==> src/rtl/key_receiver.sv <==
// Ignition-lock receiver: assembles an LSB-first serial key, compares it to the
// stored key, and enforces a timed lockout after repeated mismatches.
module key_receiver #(
  parameter int                      NBITS_STREAM   = 4,
  parameter logic [NBITS_STREAM-1:0] KEY_VALUE      = 'b1101,
  parameter int                      MAX_TRIES      = 3,
  parameter int                      TIMEOUT_CYCLES = 8,
  parameter int                      LOCKOUT_CYCLES = 16
) (
  input  logic                                 clk_2,
  input  logic                                 reset,
  input  logic                                 bit_valid,
  input  logic                                 din,
  input  logic                                 relock,
  output logic                                 unlocked,
  output logic                                 key_error,
  output logic                                 timeout,
  output logic                                 locked_out,
  output logic [$clog2(NBITS_STREAM+1)-1:0]    bit_count,
  output logic [$clog2(MAX_TRIES+1)-1:0]       fail_count,
  output logic [2:0]                           state_dbg
);

  localparam int BCW = $clog2(NBITS_STREAM + 1);
  localparam int FCW = $clog2(MAX_TRIES + 1);
  localparam int ICW = $clog2(TIMEOUT_CYCLES + 1);
  localparam int LCW = $clog2(LOCKOUT_CYCLES + 1);

  localparam logic [2:0] S_IDLE     = 3'd0;
  localparam logic [2:0] S_RECEIVE  = 3'd1;
  localparam logic [2:0] S_CHECK    = 3'd2;
  localparam logic [2:0] S_UNLOCKED = 3'd3;
  localparam logic [2:0] S_LOCKOUT  = 3'd4;

  logic [2:0]              r_state;
  logic [NBITS_STREAM-1:0] r_shreg;
  logic [BCW-1:0]          r_bit_count;
  logic [FCW-1:0]          r_fail_count;
  logic [ICW-1:0]          r_idle_cnt;
  logic [LCW-1:0]          r_lock_cnt;
  logic                    r_key_error;
  logic                    r_timeout;

  logic [NBITS_STREAM-1:0] w_shreg_shift;

  // First bit received ends up in bit 0 once the word is complete.
  assign w_shreg_shift = {din, r_shreg[NBITS_STREAM-1:1]};

  // NOTE: all state updates use non-blocking assignments so every register
  // samples the pre-edge values of its neighbours, independent of statement order.
  always_ff @(posedge clk_2) begin
    if (!reset) begin
      r_state      <= S_IDLE;
      r_shreg      <= '0;
      r_bit_count  <= '0;
      r_fail_count <= '0;
      r_idle_cnt   <= '0;
      r_lock_cnt   <= '0;
      r_key_error  <= 1'b0;
      r_timeout    <= 1'b0;
    end else begin
      r_key_error <= 1'b0;
      r_timeout   <= 1'b0;
      case (r_state)
        S_IDLE: begin
          if (bit_valid) begin
            r_shreg     <= w_shreg_shift;
            r_bit_count <= BCW'(1);
            r_idle_cnt  <= '0;
            r_state     <= S_RECEIVE;
          end
        end
        S_RECEIVE: begin
          // An arriving bit beats an expiring idle counter.
          if (bit_valid) begin
            r_shreg     <= w_shreg_shift;
            r_bit_count <= r_bit_count + BCW'(1);
            r_idle_cnt  <= '0;
            if (r_bit_count == BCW'(NBITS_STREAM - 1)) r_state <= S_CHECK;
          end else if (r_idle_cnt == ICW'(TIMEOUT_CYCLES - 1)) begin
            r_state     <= S_IDLE;
            r_shreg     <= '0;
            r_bit_count <= '0;
            r_idle_cnt  <= '0;
            r_timeout   <= 1'b1;
          end else begin
            r_idle_cnt <= r_idle_cnt + ICW'(1);
          end
        end
        S_CHECK: begin
          r_bit_count <= '0;
          r_shreg     <= '0;
          if (r_shreg == KEY_VALUE) begin
            r_state      <= S_UNLOCKED;
            r_fail_count <= '0;
          end else begin
            r_key_error  <= 1'b1;
            r_fail_count <= r_fail_count + FCW'(1);
            if (r_fail_count == FCW'(MAX_TRIES - 1)) begin
              r_state    <= S_LOCKOUT;
              r_lock_cnt <= '0;
            end else begin
              r_state <= S_IDLE;
            end
          end
        end
        S_UNLOCKED: begin
          if (relock) r_state <= S_IDLE;
        end
        S_LOCKOUT: begin
          if (r_lock_cnt == LCW'(LOCKOUT_CYCLES - 1)) begin
            r_state      <= S_IDLE;
            r_fail_count <= '0;
            r_lock_cnt   <= '0;
          end else begin
            r_lock_cnt <= r_lock_cnt + LCW'(1);
          end
        end
        default: r_state <= S_IDLE;
      endcase
    end
  end

  assign unlocked   = (r_state == S_UNLOCKED);
  assign locked_out = (r_state == S_LOCKOUT);
  assign state_dbg  = r_state;
  assign key_error  = r_key_error;
  assign timeout    = r_timeout;
  assign bit_count  = r_bit_count;
  assign fail_count = r_fail_count;

endmodule

==> config.mk <==
export PLATFORM = asap7
export DESIGN_NAME = key_receiver
export DESIGN_NICKNAME = d
export VERILOG_FILES = /design/src/rtl/key_receiver.sv
export SDC_FILE = /design/constraint.sdc
export NUM_CORES = 1
export LEC_CHECK = 0
export ABC_AREA = 1
export BUFFER_PORTS_ARGS = -buffer_cell BUFx2_ASAP7_75t_R
export CORE_UTILIZATION = 60
export CORNER = BC
export CTS_BUF_LIST = BUFx4_ASAP7_75t_R
export DETAILED_ROUTE_END_ITERATION = 8
export PLACE_DENSITY = 0.85
export SLEW_MARGIN = 10
export SYNTH_ARGS = -nofsm -noshare
export SYNTH_HDL_FRONTEND = slang
export SYNTH_SLANG_ARGS = --single-unit
==> constraint.sdc <==
# times in ps, capacitances in fF
create_clock -name clk_2 -period 229 [get_ports clk_2]
set_input_delay 68.7 -clock clk_2 [delete_from_list [all_inputs] [get_ports clk_2]]
set_output_delay 68.7 -clock clk_2 [all_outputs]
set_load 2 [all_outputs]
Word level (Yosys, flattened, before mapping)
Cells that the tools add are included.
W data, S select, Z words.
{"block": "op_classes", "reduce_logical": 11, "add_sub_neg": 4, "n_bitwise": 2, "n_eq_ne": 16, "n_mux": 28}
{"operator": "$mux W3", "count": 9}
{"operator": "$mux W4", "count": 6}
{"operator": "$mux W5", "count": 3}
{"operator": "$pmux W3 S5", "count": 1}
{"operator": "$pmux W4 S3", "count": 1}
{"operator": "$pmux W5 S2", "count": 1}
{"operator": "$eq A3 B2 Y1 const B", "count": 3}
{"operator": "$pmux W3 S3", "count": 1}
{"operator": "$ne A2 B2 Y1 const B", "count": 4}
{"operator": "$pmux W4 S2", "count": 1}
{"operator": "$ne A3 B3 Y1 const B", "count": 2}
{"operator": "$reduce_and A2 Y1", "count": 3}
{"operator": "$reduce_and A3 Y1", "count": 2}
{"operator": "$add A5 B1 Y5 const B", "count": 1}
{"operator": "$eq A5 B4 Y1 const B", "count": 1}
{"operator": "$reduce_and A5 Y1", "count": 1}
{"operator": "$add A4 B1 Y4 const B", "count": 1}
{"operator": "$eq A4 B3 Y1 const B", "count": 1}
{"operator": "$eq A4 B4 Y1 const B", "count": 1}
{"operator": "$mux W2", "count": 2}
{"operator": "$pmux W2 S2", "count": 1}
{"operator": "$reduce_bool A2 Y1", "count": 2}
{"operator": "$add A3 B1 Y3 const B", "count": 1}
{"operator": "$eq A3 B1 Y1 const B", "count": 1}
{"operator": "9 further kinds", "count": 11}
{"block": "word_totals", "output_inout_bits": 12, "reg_bits": 23, "elab_cells": 69, "in_bits": 5}

Logic depth before layout (Yosys ltp)
Gate-level depths: netlist of the first run.
{"block": "depth", "ltp_word": 4, "ltp_mapped": 9}

Least setup slack after synthesis of the first run
OpenSTA, ideal clock, no wires.
{"block": "synth_path", "kind": "input-to-reg", "start": "input port bit_valid", "end": "register r_state[0] (netlist: state_dbg[0])", "setup_ps": 13.9, "stages": 7, "setup_slack_ps": 15.9, "t_arrival_ps": 199.2, "path_cell_list": "BUFx2 INVx1 NAND3x1 NOR2x2 NOR2x1 NAND3x1 AOI21x1"}
{"block": "synth_via", "elab_chain_cells": 2}
{"element": "from (decl)", "line": "12", "text": "input logic bit_valid,"}
{"element": "$ne A3 B3 Y1 (no source line), or another cell as far along"}
{"element": "$reduce_and A5 Y1 (no source line) / $pmux W3 S5 (equally long branches)"}
{"element": "to (signal assigned)", "line": "53", "text": "r_state <= S_IDLE;"}
{"element": "to (signal assigned)", "line": "70", "text": "r_state <= S_RECEIVE;"}
{"element": "to (signal assigned)", "line": "79", "text": "if (r_bit_count == BCW'(NBITS_STREAM - 1)) r_state <= S_CHECK;"}
{"element": "to (decl)", "line": "35", "text": "logic [2:0] r_state;"}
Several ways; a longest one is shown, not always the timed one.
A chain may end at the register's enable or synchronous reset.

Worst setup path in the final report of the first run
{"block": "layout_path", "start": "register r_state[0] (netlist: state_dbg[0])", "end": "output port locked_out"}
{"block": "layout_via", "elab_chain_cells": 1}
{"element": "$eq A3 B3 Y1", "line": "125", "text": "assign locked_out = (r_state == S_LOCKOUT);"}
{"element": "to (decl)", "line": "18", "text": "output logic locked_out,"}
No other way between the ends.

==> results.sh, run 1 <==
export IMPL_synth_largest_area_cell="DFFHQNx1"
export IMPL_netSwitchingPower_mw=0.146
export IMPL_finalWeightedCongestion=0.492
export IMPL_cp_max_fo=6
export IMPL_wl_m3_um=185
export IMPL_setup_tns_ps=0
export IMPL_p_per_area_mw_per_mm2=16200
export IMPL_ys_ff_latch=23
export IMPL_crit_type="flop to output pin"
export IMPL_clk_pin_slew_ps=18
export IMPL_switching_share=0.363
export IMPL_arrival_ps=154
export IMPL_fin_skew_ps=1.95
export IMPL_power_share_clock=0.217
export IMPL_async_reset_ff_frac=0
export IMPL_die_h_um=8.01
export IMPL_vias=1488
export IMPL_final_nets=210
export IMPL_wl_m2_um=131
export IMPL_synth_main_ff_cell="DFFHQNx1"
export IMPL_wl_um=356
export IMPL_grt_pass1_wl_um=625
export IMPL_drive_above_1_share=0.299
export IMPL_area_growth_pct=14.4
export IMPL_hold_viol_final=0
export IMPL_clk_path_buf_depth=2
export IMPL_seq_area_frac_synth=0.309
export IMPL_routed_wl_m4_um=28
export IMPL_syn_inst=180
export IMPL_first_global_vias=1446
export IMPL_ctsRootBufferMaster="BUFx4"
export IMPL_yosys_warnings=1
export IMPL_finalCritPeriodShare=0.972
export IMPL_synth_area_leaders="DFFHQNx1 (31%), AOI21x1 (11%), NAND2x1 (9.3%)"
export IMPL_p_seq_frac=0.437
export IMPL_dp_slack_ps=16.6
export IMPL_crit_path_start_kind="flop"
export IMPL_clkSinkCount=23
export IMPL_design_die_area_um2=64.2
export IMPL_core_um2=33.7
export IMPL_min_period_ps=223
export IMPL_initialDrtViolationCount=33
export IMPL_synth_area_um2=21.7
export IMPL_grt_setup_unrepaired="no"
export IMPL_holdBufCountCts=0
export IMPL_maxSlewHeadroom=0.787
export IMPL_reg2reg_from="state_dbg[0]"
export IMPL_outcome="finished, final reports clean"
export IMPL_worst_slack_ps=6.38
export IMPL_drv_slew=0
export IMPL_hold_path_class="flop to flop"
export IMPL_io_pins=17
export IMPL_setup_viol=0
export IMPL_postRouteAntennaNets=0
export IMPL_syn_nets=185
export IMPL_grt_max_degree=13
export IMPL_crit_path_cell_trace="NAND3x1, INVx2, BUFx2"
export IMPL_slowest_delay_ps=53
export IMPL_yosysMostFrequentCell="INVx1"
export IMPL_grt_overflow_total=0
export IMPL_dpl_hpwl_um=284
export IMPL_max_freq_ghz=4.49
export IMPL_synth_top_area_share=0.309
export IMPL_cts_tree="built"
export IMPL_first_pass_iters=2
export IMPL_utilization=0.736
export IMPL_viasPerCell=6.05
export IMPL_routedWlPerCell_um=1.45
export IMPL_diodes=0
export IMPL_tightest_slew_ps=68.0
export IMPL_synth_common_cells="INVx1 (27), DFFHQNx1 (23), NAND2x1 (23)"
export IMPL_avgSynthCellArea_um2=0.120
export IMPL_crit_required_ps=160
export IMPL_die_x_um=8.01
export IMPL_numCtsBuffers=3
export IMPL_irDropWorstVdd_uv=5130
export IMPL_grt_usage=0.0737
export IMPL_hold_start="r_shreg[0]"
export IMPL_drv_cap=0
export IMPL_p_int_mw=0.256
export IMPL_critPathSlowestCell="DFFHQNx2"
export IMPL_power_frac_comb=0.346
export IMPL_p_leak_nw=15.6
export IMPL_io_buffers=16
export IMPL_crit_path_start="state_dbg[0]"
export IMPL_rows=21
export IMPL_htree_levels=1
export IMPL_crit_path_end_kind="output pin"
export IMPL_drcViolationCount=0
export IMPL_start_util=0.644
export IMPL_synth_distinct_cells=24
export IMPL_clock_latency_ps=39
## metal layers
layer	global-route usage	part of all wire
M7	0	0
M6	0	0
M5	0.0250	0.031
M4	0.0195	0.079
M3	0.153	0.52
M2	0.161	0.37
## logic make-up (layout without fill, tap and decap cells)
family | count (synthesis) | in the layout | synth area share
AND/OR/NAND/NOR | 66 | 66 | 0.313
AO/OA/AOI/OAI | 52 | 52 | 0.269
buffers and inverters | 37 | 61 | 0.0935
flip-flops | 23 | 23 | 0.309
XOR/XNOR | 2 | 2 | 0.0148
## registers in the layout (all words and copies together) (netlist names)
register and cells:
timeout 1, fail_count 2, r_lock_cnt 5, key_error 1
r_idle_cnt 4, state_dbg 3, r_shreg 4, bit_count 3
## path summary, 6_finish.rpt
| kind | endpoint | slack [ps] | cells after the start |
|---|---|---|---|
| min | r_shreg[0] | 45 | 3 |
| max reg2reg | r_shreg[1] | 26 | 9 |
| max | locked_out | 6 | 3 |
| min reg2reg | r_shreg[0] | 45 | 3 |
## repair_timing
item | CTS | global route
setup buffers | 1 | 4
resized for setup | 3 | 0
endpoints found under the setup margin | 1 | 1
cloned | 0 | 0
## cells in the final DEF, fill, tap and decap left out, drive strengths merged
cell type   n
INV        32
BUF        29
AO21        6
AND2        6
XNOR2       1
OAI22       1
DFFHQN     23
NAND2      25
AOI21      21
AND3        2
NOR2       22
XOR2        1
NAND3       7
NOR3        3
OR2         1
OA211       4
OA21        6
OAI21      14
## worst max-delay path, delay by kind of cell (launching register included)
kind / cells / cell delay, ps
flops: 1 / 53
simple gates: 1 / 24
buf+inv: 2 / 36
## final cells by class
| type | instances | area [µm²] |
|---|---|---|
| fill | 185 | 8.88 |
| timing repair buffer | 25 | 1.95 |
| clock buffer | 4 | 0.408 |
| multi-input combinational | 120 | 12.9 |
| tap | 42 | 1.22 |
| sequential | 23 | 6.75 |
| inverter | 32 | 1.52 |
## stage by stage
stage / instance area, µm² / power, mW / hold slack [ps] / cells
detailed placement: 23.9 / 0.314 / 45.3 / 237
global placement: 23.9 / 0.312 / 44.3 / 237
finish: 24.8 / 0.402 / 45.4 / 246
floorplan: 21.7 / 0.296 / 43.0 / 180
CTS: 24.5 / 0.398 / 45.5 / 242
global route: 24.8 / 0.413 / 49.6 / 246
## power by group through the flow
stage | combinational, mW | clock, mW | sequential, mW
2_1_floorplan | 0.115 | 0 | 0.181
3_3_place_gp | 0.130 | 0 | 0.182
3_5_place_dp | 0.131 | 0 | 0.183
4_1_cts | 0.133 | 0.0883 | 0.177
5_1_grt | 0.145 | 0.0919 | 0.176
6_report | 0.139 | 0.0873 | 0.176
Power figures use the tool's default switching activity.
==> run 2: changes to the inputs <==
--- a/config.mk
+++ b/config.mk
@@ -12,6 +12,7 @@
 export CTS_BUF_LIST = BUFx4_ASAP7_75t_R
 export DETAILED_ROUTE_END_ITERATION = 8
 export PLACE_DENSITY = 0.85
+export RECOVER_POWER = 25
 export SLEW_MARGIN = 10
 export SYNTH_ARGS = -nofsm -noshare
 export SYNTH_HDL_FRONTEND = slang
==> run 2 against run 1 <==
First-iteration DRC count grew 18%. Worst hold slack is essentially flat. Sequential power is essentially flat. Maximum frequency grew 0.64%. Die area is the same. Global-route usage is the same. Final cell count is the same. Critical endpoint unchanged. Register-to-register slack lost 11 ps. Via count grew 0.13%. Flip-flop and latch count is the same. Clock skew shrank 0.19 ps.
==> results.sh, run 2 (synthesis gave the netlist of run 1 again) <==
export IMPL_outcome="finished, final reports clean"
export IMPL_largest_reg_flops=5
export IMPL_io_pins=17
export IMPL_clk_pin_slew_ps=18
export IMPL_rows=21
export IMPL_clock_latency_ps=39
export IMPL_min_period_ps=221
export IMPL_tightest_slew_ps=68.0
export IMPL_dpl_hpwl_um=284
export IMPL_first_pass_iters=2
export IMPL_grt_usage=0.0737
export IMPL_initialDrtViolationCount=39
export IMPL_hold_path_class="flop to flop"
export IMPL_vias=1490
export IMPL_setup_viol=0
export IMPL_io_buffers=16
export IMPL_start_util=0.644
export IMPL_p_seq_frac=0.439
export IMPL_reg_top3="r_lock_cnt x5, r_idle_cnt x4, r_shreg x4"
export IMPL_fin_skew_ps=1.76
export IMPL_die_h_um=8.01
export IMPL_first_global_vias=1446
export IMPL_area_growth_pct=13.8
export IMPL_crit_path_start_kind="flop"
export IMPL_clkSinkCount=23
export IMPL_final_nets=210
export IMPL_hold_viol_final=0
export IMPL_drv_cap=0
export IMPL_wl_m2_um=130
export IMPL_p_per_area_mw_per_mm2=16200
export IMPL_viasPerCell=6.06
export IMPL_crit_type="flop to output pin"
export IMPL_clk_path_buf_depth=2
export IMPL_finalWeightedCongestion=0.492
export IMPL_routed_wl_m4_um=28
export IMPL_grt_max_degree=13
export IMPL_wl_m3_um=185
export IMPL_maxSlewHeadroom=0.787
export IMPL_ctsRootBufferMaster="BUFx4"
export IMPL_cts_tree="built"
export IMPL_setup_tns_ps=0
export IMPL_htree_levels=1
export IMPL_switching_share=0.363
export IMPL_holdBufCountCts=0
export IMPL_mostFrequentLayoutCell="INVx1"
export IMPL_die_x_um=8.01
export IMPL_drcViolationCount=0
export IMPL_finalCritPeriodShare=0.966
export IMPL_arrival_ps=153
export IMPL_routedWlPerCell_um=1.44
export IMPL_p_int_mw=0.254
export IMPL_postRouteAntennaNets=0
export IMPL_numCtsBuffers=3
export IMPL_top_register="r_lock_cnt"
export IMPL_fill_cells=190
export IMPL_design_die_area_um2=64.2
export IMPL_crit_path_end_kind="output pin"
export IMPL_max_freq_ghz=4.52
export IMPL_grt_pass1_wl_um=625
export IMPL_p_leak_nw=15.4
export IMPL_crit_required_ps=160
export IMPL_grt_overflow_total=0
export IMPL_drv_slew=0
export IMPL_diodes=0
export IMPL_grt_setup_unrepaired="no"
export IMPL_netSwitchingPower_mw=0.145
export IMPL_power_share_clock=0.218
export IMPL_multi_input_area_um2=12.9
export IMPL_cp_max_fo=6
export IMPL_irDropWorstVdd_uv=5100
export IMPL_p_total_mw=0.400
export IMPL_final_cell_mix="INVx1 (27), NAND2x1 (23), AOI21x1 (21), BUFx2 (21)"
export IMPL_regArea_um2=6.75
export IMPL_power_frac_comb=0.343
export IMPL_drive_above_1_share=0.294
export IMPL_wl_um=355
export IMPL_core_um2=33.7
==> run 2: layout make-up <==
cell class	instances	area share
clock buffer	4	0.0165
timing repair buffer	25	0.0762
multi-input combinational	120	0.522
sequential	23	0.274
tap	42	0.0496
inverter	32	0.0615
==> run 2: final timing paths <==
path                      from          to  slack, ps  cells past startpoint
setup / recovery  state_dbg[0]  locked_out          8                      3
hold / removal      r_shreg[0]  r_shreg[0]         45                      3
setup reg to reg  state_dbg[0]  r_shreg[1]         15                      9
hold reg to reg     r_shreg[0]  r_shreg[0]         45                      3
==> run 2: what timing repair did <==
action	CTS	global route
setup endpoints to repair	1	1
resized for setup	3	0
endpoints found under the hold margin	0	0
gates cloned	0	0
setup buffers	1	4
==> run 2: per-stage QoR <==
step           utilization  instances  setup WS [ps]  area, µm²  hold slack (ps)
3_3_place_gp         0.710        237           20.9       23.9             44.3
2_1_floorplan            -        180           15.9       21.7             43.0
4_1_cts              0.726        242           1.17       24.5             45.5
3_5_place_dp         0.710        237           16.6       23.9             45.3
5_1_grt              0.732        246           4.24       24.7             49.6
6_report             0.732        246           7.80       24.7             45.4
==> run 2: power by group through the flow <==
stage | combinational (mW) | clock (mW) | sequential, mW
floorplan | 0.115 | 0 | 0.181
global placement | 0.130 | 0 | 0.182
detailed placement | 0.131 | 0 | 0.183
CTS | 0.133 | 0.0883 | 0.177
global route | 0.143 | 0.0919 | 0.176
finish | 0.137 | 0.0871 | 0.175
==> run 2: routing by layer <==
layer | vias up | share of wire | GRT usage
M1 | 619 | - | -
M2 | 783 | 0.37 | 0.161
M3 | 74 | 0.52 | 0.153
M4 | 14 | 0.079 | 0.0195
M5 | 0 | 0.031 | 0.0250
M6 | 0 | 0 | 0
M7 | - | 0 | 0
==> run 2: critical path, stage by stage (launching register included) <==
cell and delay (ps):
DFFHQNx2 52, NAND3x1 24, INVx2 16, BUFx2 19
==> run 3: changes to the inputs <==
==> constraint.sdc (replaced) <==
# times in ps, capacitances in fF
create_clock -name clk_2 -period 229 [get_ports clk_2]
set_input_delay 68.7 -clock clk_2 [delete_from_list [all_inputs] [get_ports clk_2]]
set_output_delay 68.7 -clock clk_2 [all_outputs]
set_load 10 [all_outputs]
==> run 3 against run 2 <==
First-iteration DRC count shrank 31%. Combinational power increased by 9%. Total power rose by 3.8%. Setup slack worse by 2.3 ps. Core utilization up 0.48 points. Sequential share of layout area is 0.24 points lower. Final area rose by 0.65%. Wire length fell by 2.3%. Register-to-register slack gained 14 ps. Clock-buffer cell count unchanged. Clock power grew 1%.
==> results.sh, run 3 (synthesis gave the netlist of run 1 again) <==
export IMPL_outcome="finished, final reports clean"
export IMPL_crit_type="flop to output pin"
export IMPL_die_x_um=8.01
export IMPL_hold_viol_final=0
export IMPL_clk_pin_slew_ps=19
export IMPL_cp_top_family="flip-flops"
export IMPL_slowest_delay_ps=55
export IMPL_arrival_ps=155
export IMPL_start_util=0.644
export IMPL_drv_cap=0
export IMPL_dp_slack_ps=17.3
export IMPL_crit_path_start_kind="flop"
export IMPL_routedWlPerCell_um=1.40
export IMPL_maxSlewHeadroom=0.792
export IMPL_numCtsBuffers=3
export IMPL_diodes=0
export IMPL_max_freq_ghz=4.47
export IMPL_worst_path_buf_inv=2
export IMPL_clkSinkCount=23
export IMPL_p_leak_nw=15.6
export IMPL_clock_latency_ps=40
export IMPL_io_pins=17
export IMPL_ctsRootBufferMaster="BUFx4"
export IMPL_rows=21
export IMPL_cts_tree="built"
export IMPL_grt_overflow_total=0
export IMPL_reg_top3="r_lock_cnt x5, r_idle_cnt x4, r_shreg x4"
export IMPL_crit_path_end_kind="output pin"
export IMPL_grt_setup_unrepaired="no"
export IMPL_grt_pass1_wl_um=612
export IMPL_die_h_um=8.01
export IMPL_first_global_vias=1501
export IMPL_setup_tns_ps=0
export IMPL_utilization=0.737
export IMPL_setup_viol=0
export IMPL_fin_skew_ps=2.74
export IMPL_first_pass_iters=2
export IMPL_wl_um=347
export IMPL_holdBufCountCts=0
export IMPL_top_register="r_lock_cnt"
export IMPL_holdPathStages=3
export IMPL_drcViolationCount=0
export IMPL_crit_required_ps=160
export IMPL_p_total_mw=0.415
export IMPL_worst_slack_ps=5.53
export IMPL_initialDrtViolationCount=27
export IMPL_final_cell_mix="INVx1 (27), NAND2x1 (23), AOI21x1 (21), DFFHQNx1 (21)"
export IMPL_path_depth=3
export IMPL_hold_path_class="flop to flop"
export IMPL_drive_above_1_share=0.298
export IMPL_irDropWorstVdd_uv=5050
export IMPL_mostFrequentLayoutCell="INVx1"
export IMPL_io_buffers=16
export IMPL_vias=1472
export IMPL_design_die_area_um2=64.2
export IMPL_finalWeightedCongestion=0.486
export IMPL_placed_cells=238
export IMPL_dpl_hpwl_um=290
export IMPL_tightest_slew_ps=66.6
export IMPL_clk_path_buf_depth=2
export IMPL_p_per_area_mw_per_mm2=16700
export IMPL_cp_max_fo=4
export IMPL_postRouteAntennaNets=0
export IMPL_min_period_ps=223
export IMPL_finalCritPeriodShare=0.976
export IMPL_grt_max_degree=13
export IMPL_core_um2=33.7
export IMPL_final_nets=211
export IMPL_critPathSlowestCell="DFFHQNx2"
export IMPL_drv_slew=0
export IMPL_viasPerCell=5.96
export IMPL_reg2reg_depth=9
export IMPL_htree_levels=1
export IMPL_largest_reg_flops=5
export IMPL_stdcell_count=247
export IMPL_crit_path_cell_trace="NAND3x1, INVx2, BUFx2"
export IMPL_area_growth_pct=14.5
export IMPL_grt_usage=0.0707
==> run 3: what timing repair did <==
action	4_1_cts	5_1_grt
setup buffers	3	2
resized for setup	3	1
setup endpoints to repair	2	2
==> run 3: layout make-up <==
type	instances	area, µm²
fillers	181	8.85
flip-flops and latches	23	6.74
multi-input cells	120	12.9
repair buffers	26	2.00
clock buffers	4	0.408
inverters	32	1.52
well taps	42	1.22
==> run 3: where the power goes <==
group | internal, mW | total [mW] | leakage [nW] | switching, mW
Sequential | 0.165 | 0.176 | 3.87 | 0.0117
Combinational | 0.0474 | 0.150 | 11.4 | 0.103
Clock | 0.0419 | 0.0883 | 0.304 | 0.0463
==> run 3: path summary, 6_finish.rpt <==
| path | to | startpoint | slack (ps) |
|---|---|---|---|
| min reg2reg | r_shreg[0] | r_shreg[0] | 45 |
| min | r_shreg[0] | r_shreg[0] | 45 |
| max | locked_out | state_dbg[0] | 6 |
| max reg2reg | r_shreg[1] | state_dbg[2] | 30 |
==> run 3: worst min-delay path, cell delays in order (launching register included) <==
cell and delay, ps:
DFFHQNx1 36, INVx1 9, OAI21x1 6, AOI21x1 7
==> run 3: layer usage <==
metal  global-route usage  wire length (µm)
M5                 0.0217                11
M6                      0                 0
M4                 0.0170                23
M3                  0.155               180
M7                      0                 0
M2                  0.148               131
==> run 3: per-stage QoR <==
step                area, µm²  hold WS, ps
global placement         24.0         44.3
detailed placement       24.0         44.8
finish                   24.8         44.7
global route             24.8         47.7
floorplan                21.7         43.0
CTS                      24.7         45.1
